<file path="src/rtl/pad_operand_deserializer.sv">
// pad_operand_deserializer
// Collects two WIDTH-bit operands shifted in LSB first from asynchronous
// chip pads while a frame-enable pad is high, and hands them to the
// multiplier wrapper over a valid/ready handshake. Short frames raise a
// one-cycle abort pulse; a frame arriving while operands are still pending
// raises a sticky overrun flag.
module pad_operand_deserializer #(
  parameter int WIDTH = 16
) (
  input  logic             wb_clk_i,
  input  logic             wb_rst_ni,
  input  logic             ser_en_i,
  input  logic             ser_a_i,
  input  logic             ser_b_i,
  input  logic             op_ready_i,
  input  logic             clr_err_i,
  output logic [WIDTH-1:0] op_a_o,
  output logic [WIDTH-1:0] op_b_o,
  output logic             op_valid_o,
  output logic             busy_o,
  output logic             abort_o,
  output logic             overrun_o
);

  localparam int               IDX_W = $clog2(WIDTH);
  localparam int               CNT_W = IDX_W + 1;
  localparam logic [CNT_W-1:0] LAST  = CNT_W'(WIDTH - 1);

  typedef enum logic [1:0] {
    IDLE,
    SHIFT,
    HOLD,
    WAIT_DROP
  } state_e;

  // Pad synchronizer stages, packed as {en, b, a}.
  logic [2:0]       sync1_q, sync1_d;
  logic [2:0]       sync2_q, sync2_d;
  // Shifts in ones after reset; bit 1 set means sync2 now carries real pad data.
  logic [1:0]       primed_q, primed_d;
  // Previous synchronized enable for rising-edge detection.
  logic             en_dly_q, en_dly_d;

  state_e           state_q, state_d;
  logic [CNT_W-1:0] cnt_q, cnt_d;
  logic [WIDTH-1:0] sh_a_q, sh_a_d;
  logic [WIDTH-1:0] sh_b_q, sh_b_d;
  logic [WIDTH-1:0] op_a_q, op_a_d;
  logic [WIDTH-1:0] op_b_q, op_b_d;
  logic             op_valid_q, op_valid_d;
  logic             busy_q, busy_d;
  logic             abort_q, abort_d;
  logic             overrun_q, overrun_d;

  logic             en_s, a_s, b_s;
  logic             frame_start;

  assign en_s = sync2_q[2];
  assign b_s  = sync2_q[1];
  assign a_s  = sync2_q[0];

  // The edge register is held at 1 until the synchronizer has flushed its
  // reset zeros, so an enable already high at reset release never looks
  // like a fresh rising edge.
  assign frame_start = en_s & ~en_dly_q;

  // Next-state logic for the synchronizers, edge detector, framing FSM and outputs.
  always_comb begin
    // NOTE: every variable gets a default before the case so no path leaves
    // one unassigned, which would otherwise infer a latch.
    sync1_d    = {ser_en_i, ser_b_i, ser_a_i};
    sync2_d    = sync1_q;
    primed_d   = {primed_q[0], 1'b1};
    en_dly_d   = primed_q[1] ? en_s : 1'b1;
    state_d    = state_q;
    cnt_d      = cnt_q;
    sh_a_d     = sh_a_q;
    sh_b_d     = sh_b_q;
    op_a_d     = op_a_q;
    op_b_d     = op_b_q;
    op_valid_d = op_valid_q;
    abort_d    = 1'b0;
    // Clear first, set later in HOLD, so a simultaneous set wins.
    overrun_d  = overrun_q & ~clr_err_i;

    unique case (state_q)
      IDLE: begin
        if (frame_start) begin
          sh_a_d[0] = a_s;
          sh_b_d[0] = b_s;
          cnt_d     = CNT_W'(1);
          state_d   = SHIFT;
        end
      end
      SHIFT: begin
        if (en_s) begin
          sh_a_d[cnt_q[IDX_W-1:0]] = a_s;
          sh_b_d[cnt_q[IDX_W-1:0]] = b_s;
          if (cnt_q == LAST) begin
            // Publish the word including the bit written this cycle.
            op_a_d     = sh_a_d;
            op_b_d     = sh_b_d;
            op_valid_d = 1'b1;
            cnt_d      = '0;
            state_d    = HOLD;
          end else begin
            cnt_d = cnt_q + CNT_W'(1);
          end
        end else begin
          abort_d = 1'b1;
          cnt_d   = '0;
          state_d = IDLE;
        end
      end
      HOLD: begin
        if (frame_start) begin
          overrun_d = 1'b1;
        end
        if (op_ready_i) begin
          op_valid_d = 1'b0;
          // An enable still high belongs to the delivered (or overrun) frame.
          state_d    = en_s ? WAIT_DROP : IDLE;
        end
      end
      WAIT_DROP: begin
        if (!en_s) begin
          state_d = IDLE;
        end
      end
      default: state_d = IDLE;
    endcase

    busy_d = (state_d != IDLE);
  end

  // All state registers, cleared asynchronously on reset.
  always_ff @(posedge wb_clk_i or negedge wb_rst_ni) begin
    if (!wb_rst_ni) begin
      sync1_q    <= '0;
      sync2_q    <= '0;
      primed_q   <= '0;
      en_dly_q   <= 1'b1;
      state_q    <= IDLE;
      cnt_q      <= '0;
      sh_a_q     <= '0;
      sh_b_q     <= '0;
      op_a_q     <= '0;
      op_b_q     <= '0;
      op_valid_q <= 1'b0;
      busy_q     <= 1'b0;
      abort_q    <= 1'b0;
      overrun_q  <= 1'b0;
    end else begin
      // NOTE: non-blocking assignments make every flop sample the pre-edge
      // values, so the order of these lines cannot change behaviour.
      sync1_q    <= sync1_d;
      sync2_q    <= sync2_d;
      primed_q   <= primed_d;
      en_dly_q   <= en_dly_d;
      state_q    <= state_d;
      cnt_q      <= cnt_d;
      sh_a_q     <= sh_a_d;
      sh_b_q     <= sh_b_d;
      op_a_q     <= op_a_d;
      op_b_q     <= op_b_d;
      op_valid_q <= op_valid_d;
      busy_q     <= busy_d;
      abort_q    <= abort_d;
      overrun_q  <= overrun_d;
    end
  end

  assign op_a_o     = op_a_q;
  assign op_b_o     = op_b_q;
  assign op_valid_o = op_valid_q;
  assign busy_o     = busy_q;
  assign abort_o    = abort_q;
  assign overrun_o  = overrun_q;

endmodule
</file>
<file path="config.mk">
export PLATFORM = asap7
export DESIGN_NAME = pad_operand_deserializer
export DESIGN_NICKNAME = d
export VERILOG_FILES = /design/src/rtl/pad_operand_deserializer.sv
export SDC_FILE = /design/constraint.sdc
export NUM_CORES = 1
export LEC_CHECK = 0
export ABC_AREA = 1
export BUFFER_PORTS_ARGS = -buffer_cell BUFx2_ASAP7_75t_R
export CORE_MARGIN = 1.2
export CORE_UTILIZATION = 60
export CORNER = WC
export DETAILED_ROUTE_END_ITERATION = 8
export GPL_TIMING_DRIVEN = 0
export PLACE_DENSITY = 0.82
export SLEW_MARGIN = 20
export SYNTH_ARGS = -nofsm -noshare
export SYNTH_HDL_FRONTEND = slang
export SYNTH_SLANG_ARGS = --single-unit
</file>
<file path="constraint.sdc">
# times in ps, capacitances in fF
create_clock -name wb_clk_i -period 490 [get_ports wb_clk_i]
set_input_delay 49 -clock wb_clk_i [delete_from_list [all_inputs] [get_ports wb_clk_i]]
set_output_delay 49 -clock wb_clk_i [all_outputs]
set_load 0.5 [all_outputs]
</file>
# == Yosys cells after proc, flatten, opt, wreduce, memory -nomap -nowiden ==
# Cells that the tools add are included.
# W data, S select, Z words.
# op_classes
addsub,1
n_lt_le_gt_ge,2
eq_ne,8
n_mux,30
bitwise_logic,4
reduce_logical,10
# op_table
operator,n
$bwmux W16,2
$mux W5,3
$mux W1,13
$mux W2,6
$pmux W5 S2,1
$ne A2 B2 Y1 const B,4
$pmux W2 S4,1
$pmux W1 S2,3
$reduce_and A3 Y1,2
$reduce_bool A2 Y1,3
$add A5 B1 Y5 const B,1
$eq A5 B4 Y1 const B,1
$lt A4 B5 Y1 const B,1
$demux W1 S4,1
$eq A2 B2 Y1 const B,2
$ge A4 B1 Y1 const B,1
$reduce_and A2 Y1,2
$reduce_and A4 Y1,1
$and A1 B1 Y1,2
$eq A2 B1 Y1 const B,1
$logic_not A2 Y1,1
$not A1 Y1,2
$logic_and A1 B1 Y1,1
# word_totals
regBits,84
in_bits,7
output_inout_bits,36

# == Depth between registers and ports, before layout ==
# Gate-level depths: netlist of the first run.
# depth
ltp_word,7
depth_mapped,8
depth_no_buf,6

# == Worst setup path after synthesis of the first run ==
# OpenSTA, ideal clock, no wires.
# synth_path
path_kind,reg-to-reg
startpoint,register state_q[0]
endpoint,"register op_b_q[1], in the netlist op_b_o[1]"
arrival_time_ps,361.9
required_ps,452.3
slack_ps,90.4
path_stages_with_launch,9
n_path_buf,2
synth_period_minus_slack_ps,399.6
cell_sequence,DFFASRHQNx1 -> INVx2 -> NAND2x2 -> NOR2x1 -> INVx1 -> BUFx3 -> BUFx3 -> OAI21x1 -> OAI21x1
# synth_between
elab_chain_len,2
# synth_lines
element,line_no,source
start: declaration,44,"state_e state_q, state_d;"
start signal: assignment,160,state_q <= state_d;
$eq A2 B1 Y1,86,unique case (state_q)
$reduce_and A3 Y1 (no source line),n/a,
end signal: assignment,165,op_b_q <= op_b_d;
end: declaration,49,"logic [WIDTH-1:0] op_b_q, op_b_d;"
# No other way between the ends.
# A chain may end at the register's enable or synchronous reset.

# == Final worst setup path of the first run ==
# layout_path
startpoint,register state_q[0]
endpoint,"register op_b_q[2], in the netlist op_b_o[2]"
# The elaborated chain is that of the path after synthesis.

==> results.toml, run 1 <==
[status]
outcome = "completed"

[die]
fp-row-count = 38
initial_utilization = 0.622
dieArea_sq_um = 169
io_pins = 43
core_area_sq_um = 108
die_x_microns = 13.0
die_y_microns = 13.0

[synthesis]
syn_area_sq_um = 67.2
synth_most_common_cell = "OAI21x1"
seq_area_frac_synth = 0.474
synth_commonest_cells = "OAI21x1, DFFASRHQNx1, INVx1, AOI21x1, NOR2x1"
netlist_instances = 454
synth_top_area_cell = "DFFASRHQNx1"
synth-seq-cells = 84
synth_top_cell_area_share = 0.474
synth.distinct_cells = 24
avgSynthCellArea_sq_um = 0.148
yosys-top-cells-area = "DFFASRHQNx1, OAI21x1, AOI21x1"
ys.flop_type = "DFFASRHQNx1"
ys_warn_count = 1
ys_async_sr_fraction = 1.00

[layout]
nets = 614
final_area_sq_um = 79.2
diodes = 0
syn_to_final_growth_pct = 17.9
drive_gt1_frac = 0.215

[place]
numPortBuffers = 42
place_area_sq_um = 76.9
post-dp-hpwl_microns = 915
gp_congestion = 0.562

[global_route]
grt_max_degree = 34
grt_pass1_vias = 4199
grt.overflow.total = 0
grt_pass1_wl_microns = 2050
grt.total_usage = 0.0955

[detailed_routing]
detail_route.iter0.violations = 113
firstDrtPassIters = 4
routed_wl_microns = 1240
vias = 4410
wl_per_cell_microns = 1.80
routed_via_density = 6.43
detail-route-antenna-nets = 0
drcViolationCount = 0

[power]
comb_power_share = 0.454
swShare = 0.432
p_int_uw = 280
p_per_area_nw_per_um2 = 6230
ir_worst_vdd_v = 0.00303
p_clk_frac = 0.170
netSwitchingPower_uw = 213
power_uw = 494
pwr-share-seq = 0.376
leakage_uw = 0.846

[run]
drv_cap = 0

[critical_path]
worstPathCellList = "INVx2 > NAND2x2 > NOR2x1 > INVx1 > BUFx3 > BUFx3 > OAI21x1 > OAI21x1"
crit_fanout = 10
cp_data_arrival_time_ps = 518
endpoint_kind = "flip-flop"
slowest_delay_ps = 124
cp.required_ps = 558
cp-start-kind = "flip-flop"
critical_path_class = "flip-flop to flip-flop"
slowest_stage = "DFFASRHQNx1"

[sta]
tightest_slew_ps = 197
setup_tns_ps = 0
fin_crit_sh = 0.917
final_hold_viol_count = 0
clock_skew_ps = 9.98
fin_crit_ps = 449
rsz0062_at_grt = "false"
slew_headroom = 0.383
drv_slew = 0
max_freq_mhz = 2230
setup_viol_count_final = 0

[clock_tree]
cts_tree = "built"
clk_path_buf_depth = 2
root_buffer = "BUFx2"
clock_latency_ps = 98
clk_pin_slew_worst_paths_ps = 56
post-cts-setup-buffers = 0
numClockSinks = 84
htreeDepth = 3
numCtsBuffers = 9

[worst_hold_path]
worstHoldPathType = "primary input to asynchronous set/reset pin"
worst paths after layout:
check	cells past startpoint	slack (ps)	startpoint	endpoint
setup / recovery	8	41	state_q[0]	op_b_o[2]
min in group wb_clk_i	4	12	op_ready_i	op_valid_o
hold reg to reg	1	67	primed_q[0]	primed_q[1]
setup reg to reg	8	41	state_q[0]	op_b_o[2]
max in group asynchronous	4	394	wb_rst_ni	sh_b_q[10]
hold / removal	4	11	wb_rst_ni	sync1_q[0]
power by group through the flow:
| stage | logic [uW] | registers [uW] | clock network, uW |
|---|---|---|---|
| 2_1_floorplan | 193 | 188 | 0 |
| 3_3_place_gp | 217 | 190 | 0 |
| 3_5_place_dp | 222 | 190 | 0 |
| 4_1_cts | 224 | 186 | 84.5 |
| 5_1_grt | 236 | 188 | 89.3 |
| 6_report | 224 | 186 | 83.8 |
flip-flops by register name (all words and copies together), names as in the netlist, 2 cells and up:
signal    count
sh_a_q       16
op_a_o       16
sync2_q       3
sync1_q       3
state_q       2
cnt_q         5
op_b_o       16
primed_q      2
sh_b_q       16
area by class of cell:
cell class,count,area [sq um]
Inverter,70,3.08
Clock inverter,1,0.0729
Tie cell,85,3.72
Buffer,25,2.62
Sequential cell,84,31.8
Tap cell,76,2.22
Timing Repair Buffer,58,4.77
Multi-Input combinational cell,274,29.6
Clock buffer,13,1.28
Fill cell,563,28.8
cells in the final DEF, fill, tap and decap left out:
master       instances
BUFx10               1
INVx2                1
NAND2x1             33
AND3x1               2
TIEHIx1             85
AO21x1              14
DFFASRHQNx1         84
INVx1               69
BUFx8                2
BUFx6f               2
AO22x1               3
AOI211x1             1
BUFx12f              3
NAND3x1             12
OAI21x1             89
BUFx5                1
INVx3                1
NOR2x1              35
NAND2x2              4
NOR2x2               2
OR2x2                3
BUFx2               79
XOR2x2               1
AO32x1               1
OA21x2               2
BUFx16f              2
AOI21x1             51
AND2x2              21
BUFx3                6
critical path: cells and delay by family, from the launching register on:
family	cells	cell delay [ps]
flops	1	124
compound gates	2	41
simple gates	2	72
buf+inv	4	180
repair_timing:
item | in CTS | in global routing
hold endpoints to repair | 29 | 0
hold buffers | 14 | 0
resized for setup | 0 | 0
through the flow:
stage                     setup slack, ps  cells  hold slack (ps)  utilization
after floorplan                      90.4    538             6.16            -
after global placement               52.1    656             55.8        0.705
after global routing                 18.1    686             3.44        0.733
after detailed placement             47.1    658             56.0        0.711
after CTS                            40.0    686             8.51        0.733
final                                40.8    686             10.8        0.733
layer usage:
metal	up-vias	track usage	share of wire	routed length, microns
M4	36	0.0241	0.10	124
M1	1669	-	-	-
M7	-	0	0	0
M5	0	0.0287	0.027	33
M3	233	0.197	0.51	633
M2	2472	0.217	0.36	445
M6	0	0	0	0
logic make-up (layout without fill, tap and decap cells):
| kind of cell | Yosys count | in the layout | synth area share |
|---|---|---|---|
| compound gates | 161 | 161 | 0.274 |
| simple gates | 112 | 112 | 0.164 |
| buf+inv | 95 | 167 | 0.0848 |
| flops | 84 | 84 | 0.474 |
| other cells | 1 | 85 | 0.000651 |
| xor+xnor | 1 | 1 | 0.00239 |
No activity file was read; power rests on OpenSTA's default activity.
==> inputs of run 2 (changes only) <==
CORE_MARGIN = not set   (was 1.2)
==> run 2 against run 1 <==
First-iteration DRC count decreased by 39%. Power increased by 1.2%. Global-route usage increased by 0.39 points. Clock power increased by 6.2%. Critical endpoint is now op_b_o[1]. Maximum frequency decreased by 2.5%. Largest power group unchanged.
==> results.toml, run 2 (synthesis gave the netlist of run 1 again) <==
[clock_tree]
numClockSinks = 84
numCtsBuffers = 9
clk_path_buf_depth = 2
cts_tree = "built"
root_buffer = "BUFx2"
htreeDepth = 3
clock_latency_ps = 102
clk_pin_slew_worst_paths_ps = 63

[sta]
fin_crit_ps = 461
drv_slew = 0
tightest_slew_ps = 191
rsz0062_at_grt = "false"
clock_skew_ps = 11.9
final_hold_viol_count = 0
setup_tns_ps = 0
fin_crit_sh = 0.940
max_freq_mhz = 2170
slew_headroom = 0.403
fin_ws_ps = 29.2
setup_viol_count_final = 0

[power]
leakage_uw = 0.850
p_per_area_nw_per_um2 = 6280
ir_worst_vdd_v = 0.00300

[layout]
syn_to_final_growth_pct = 18.3
area.sequential_sq_um = 31.8
diodes = 0
drive_gt1_frac = 0.220
final_common_cell = "OAI21x1"
final_area_sq_um = 79.5
nets = 616
final_cell_mix = "OAI21x1, TIEHIx1, DFFASRHQNx1"
multiInputGateArea_sq_um = 29.6
nFillCells = 583

[critical_path]
endpoint_kind = "flip-flop"
critical_path_class = "flip-flop to flip-flop"
cp.required_ps = 559
cp-start-kind = "flip-flop"
cp_data_arrival_time_ps = 530
crit_fanout = 10

[worst_hold_path]
worstHoldPathType = "primary input to flip-flop"

[global_route]
grt_max_degree = 39
grt.overflow.total = 0
grt_pass1_vias = 4258
grt_pass1_wl_microns = 2060
grt.total_usage = 0.0993

[detailed_routing]
vias = 4505
drcViolationCount = 0
routed_wl_microns = 1250
routed_via_density = 6.53
detail_route.iter0.violations = 69
firstDrtPassIters = 2
wl_per_cell_microns = 1.81
detail-route-antenna-nets = 0

[place]
pre_cts_ws_ps = 46.0
numPortBuffers = 42
place_area_sq_um = 76.9
post-dp-hpwl_microns = 906
gp_congestion = 0.561

[die]
core_area_sq_um = 108
fp-row-count = 38
io_pins = 43
initial_utilization = 0.622
die_y_microns = 12.6
dieArea_sq_um = 158
die_x_microns = 12.6

[run]
drv_cap = 0

[status]
outcome = "completed"
[run 2: cell count changes in the layout (fill, tap and decap cells not counted)]
cell and delta:
BUFx2 +2, INVx3 +2
[run 2: metal layers]
| layer | track usage | vias to the layer above | wire [microns] |
|---|---|---|---|
| M1 | - | 1675 | - |
| M2 | 0.231 | 2544 | 451 |
| M3 | 0.204 | 250 | 647 |
| M4 | 0.0200 | 36 | 116 |
| M5 | 0.0316 | 0 | 31 |
| M6 | 0 | 0 | 0 |
| M7 | 0 | - | 0 |
[run 2: layout make-up]
type                    instances  area share
clock buffers                  13      0.0161
inverters                      70      0.0387
well taps                      76      0.0279
flip-flops and latches         84       0.400
plain buffers                  25      0.0330
multi-input cells             274       0.373
repair buffers                 60      0.0618
tie cells                      85      0.0468
clock inverters                 3     0.00275
[run 2: worst paths after layout]
check | from | to | slack (ps) | cells after the start
worst max register to register | state_q[0] | op_b_o[1] | 29 | 8
min in group asynchronous | wb_rst_ni | sh_a_q[10] | 30 | 5
worst min register to register | sync1_q[2] | sync2_q[2] | 67 | 1
worst min-delay path | ser_en_i | sync1_q[2] | 15 | 4
worst max-delay path | state_q[0] | op_b_o[1] | 29 | 8
max in group asynchronous | wb_rst_ni | op_b_o[13] | 392 | 5
[run 2: critical path, cell delays in order, from the launching register on]
cell and delay, ps:
DFFASRHQNx1 126, INVx2 41, NAND2x2 40, NOR2x1 33, INVx1 33, BUFx3 52
BUFx3 60, OAI21x1 25, OAI21x1 16
[run 2: through the flow]
stage	std cells	total power, uW	hold WS [ps]	utilization
finish	690	499	15.4	0.736
global route	690	518	3.98	0.736
CTS	688	499	4.70	0.735
detailed placement	658	412	55.9	0.711
global placement	656	407	55.8	0.705
floorplan	538	381	6.16	-
[run 2: report_power, final]
part,switching [uW],internal [uW],total (uW)
logic,146,78.1,225
clock network,53.4,35.6,89.0
registers,17.9,168,186
[run 2: repair_timing]
action / in CTS / in global routing
hold buffers: 14 / 2
endpoints found under the hold margin: 91 / 10
setup buffers: 0 / 0
resized for setup: 0 / 0
setup endpoints to repair: 0 / 0
==> inputs of run 3 (changes only) <==
CORE_ASPECT_RATIO = 1.25   (was not set)
==> run 3 against run 2 <==
Routed wire length shrank 0.96%. Via count shrank 2.5%. Clock skew shrank 6.0 ps. Sequential power is essentially flat. Critical endpoint is now op_a_o[15]. Final cell count grew 1.0%. Global-route usage is essentially flat. Count of clock-buffer cells in the layout shrank 1. Clock power grew 17%. Highest routed layer unchanged. Design area grew 0.53%. Utilization shrank 0.32 points. Critical path depth is the same.
==> results.toml, run 3 (synthesis gave the netlist of run 1 again) <==
[status]
outcome = "completed"

[layout]
final_cell_mix = "OAI21x1, TIEHIx1, DFFASRHQNx1"
syn_to_final_growth_pct = 18.9
drive_gt1_frac = 0.216
final_common_cell = "OAI21x1"
diodes = 0
nets = 613
final_area_sq_um = 79.9

[die]
io_pins = 43
core_area_sq_um = 109
dieArea_sq_um = 159
die_y_microns = 13.8
fp-row-count = 43
initial_utilization = 0.616
die_x_microns = 11.5

[detailed_routing]
detail_route.iter0.violations = 98
routed_wl_microns = 1240
detail-route-antenna-nets = 0
vias = 4391
routed_via_density = 6.30
firstDrtPassIters = 4
drcViolationCount = 0
wl_per_cell_microns = 1.77

[sta]
final_hold_viol_count = 0
fin_crit_ps = 448
fin_crit_sh = 0.914
max_freq_mhz = 2230
setup_tns_ps = 0
drv_slew = 0
setup_viol_count_final = 0
rsz0062_at_grt = "false"
tightest_slew_ps = 187
slew_headroom = 0.414
clock_skew_ps = 5.86

[critical_path]
r2r_slack_ps = 42
endpoint_kind = "flip-flop"
slowest_stage = "DFFASRHQNx1"
worstPathCellList = "INVx2 > NAND2x2 > NOR2x1 > INVx1 > BUFx3 > BUFx3 > OAI21x1 > OAI21x1"
cp-start-kind = "flip-flop"
critPathBufInv = 4
slowest_delay_ps = 120
cpLargestDelayFamily = "buffers and inverters"
cp_data_arrival_time_ps = 511
critical_path_class = "flip-flop to flip-flop"
crit_fanout = 10
cp.required_ps = 554

[clock_tree]
root_buffer = "BUFx4"
cts_tree = "built"
clk_pin_slew_worst_paths_ps = 39
numClockSinks = 84
htreeDepth = 3
clk_path_buf_depth = 2
post-cts-setup-buffers = 0
numCtsBuffers = 9
clock_latency_ps = 94

[global_route]
grt_max_degree = 33
top_usage_layer = "M3"
grt_pass1_wl_microns = 2040
gr-usage-m3 = 0.220
grt.total_usage = 0.0996
grt_pass1_vias = 4144
m2_usage = 0.215
grt.overflow.total = 0
gr-usage-m4 = 0.0234

[place]
post-dp-hpwl_microns = 933
numPortBuffers = 42
gp_congestion = 0.549
place_area_sq_um = 77.1

[power]
ir_worst_vdd_v = 0.00300
leakage_uw = 0.856
p_per_area_nw_per_um2 = 6450

[run]
drv_cap = 0

[worst_hold_path]
worstHoldPathType = "primary input to flip-flop"
## run 3: cell count changes in the layout (fill, tap and decap cells not counted)
cell	before	now
INVx3	3	1
BUFx2	81	68
BUFx10	1	2
INVx4	0	2
INVx5	0	1
BUFx8	2	1
BUFx4	0	9
## run 3: per-stage QoR
step	power, uW	setup WS (ps)	std cells	hold slack [ps]	utilization
2_1_floorplan	381	90.4	538	6.16	-
3_3_place_gp	408	53.5	666	55.9	0.701
3_5_place_dp	413	47.2	668	55.9	0.707
4_1_cts	515	40.2	694	0.106	0.731
5_1_grt	534	29.8	697	5.85	0.733
6_report	515	42.0	697	10.4	0.733
## run 3: worst paths after layout
kind,startpoint,endpoint,cells after the start
setup / recovery,state_q[0],op_a_o[15],8
hold / removal,clr_err_i,overrun_o,4
setup reg to reg,state_q[0],op_a_o[15],8
hold reg to reg,sync1_q[1],sync2_q[1],1
max in group asynchronous,wb_rst_ni,overrun_o,4
min in group asynchronous,wb_rst_ni,sh_a_q[7],4
## run 3: final cells by class
| cell class | count | area, sq um |
|---|---|---|
| sequential | 84 | 31.8 |
| multi-input combinational | 274 | 29.6 |
| fill | 560 | 29.1 |
| timing repair buffer | 57 | 4.69 |
| tie | 85 | 3.72 |
| inverter | 70 | 3.08 |
| buffer | 25 | 2.62 |
| tap | 86 | 2.51 |
| clock buffer | 12 | 1.50 |
| clock inverter | 4 | 0.350 |
## run 3: report_power, final
group	switching (uW)	internal, uW
Combinational	147	77.9
Sequential	18.2	168
Clock	56.0	48.0
Total	221	294
## run 3: what timing repair did
item                                   in CTS  in global routing
hold buffers                               10                  3
endpoints found under the hold margin      28                  3
gates resized for setup                     0                  0
## run 3: worst reg2reg max path: cells and delay by family (launching register included)
family / cells / stage delay (ps)
flops: 1 / 120
compound gates: 2 / 42
simple gates: 2 / 72
buf+inv: 4 / 184
## run 3: layer usage
layer / wire length, microns / vias to the layer above
M4: 86 / 34
M7: 0 / -
M5: 28 / 0
M1: - / 1669
M3: 684 / 205
M6: 0 / 0
M2: 437 / 2483
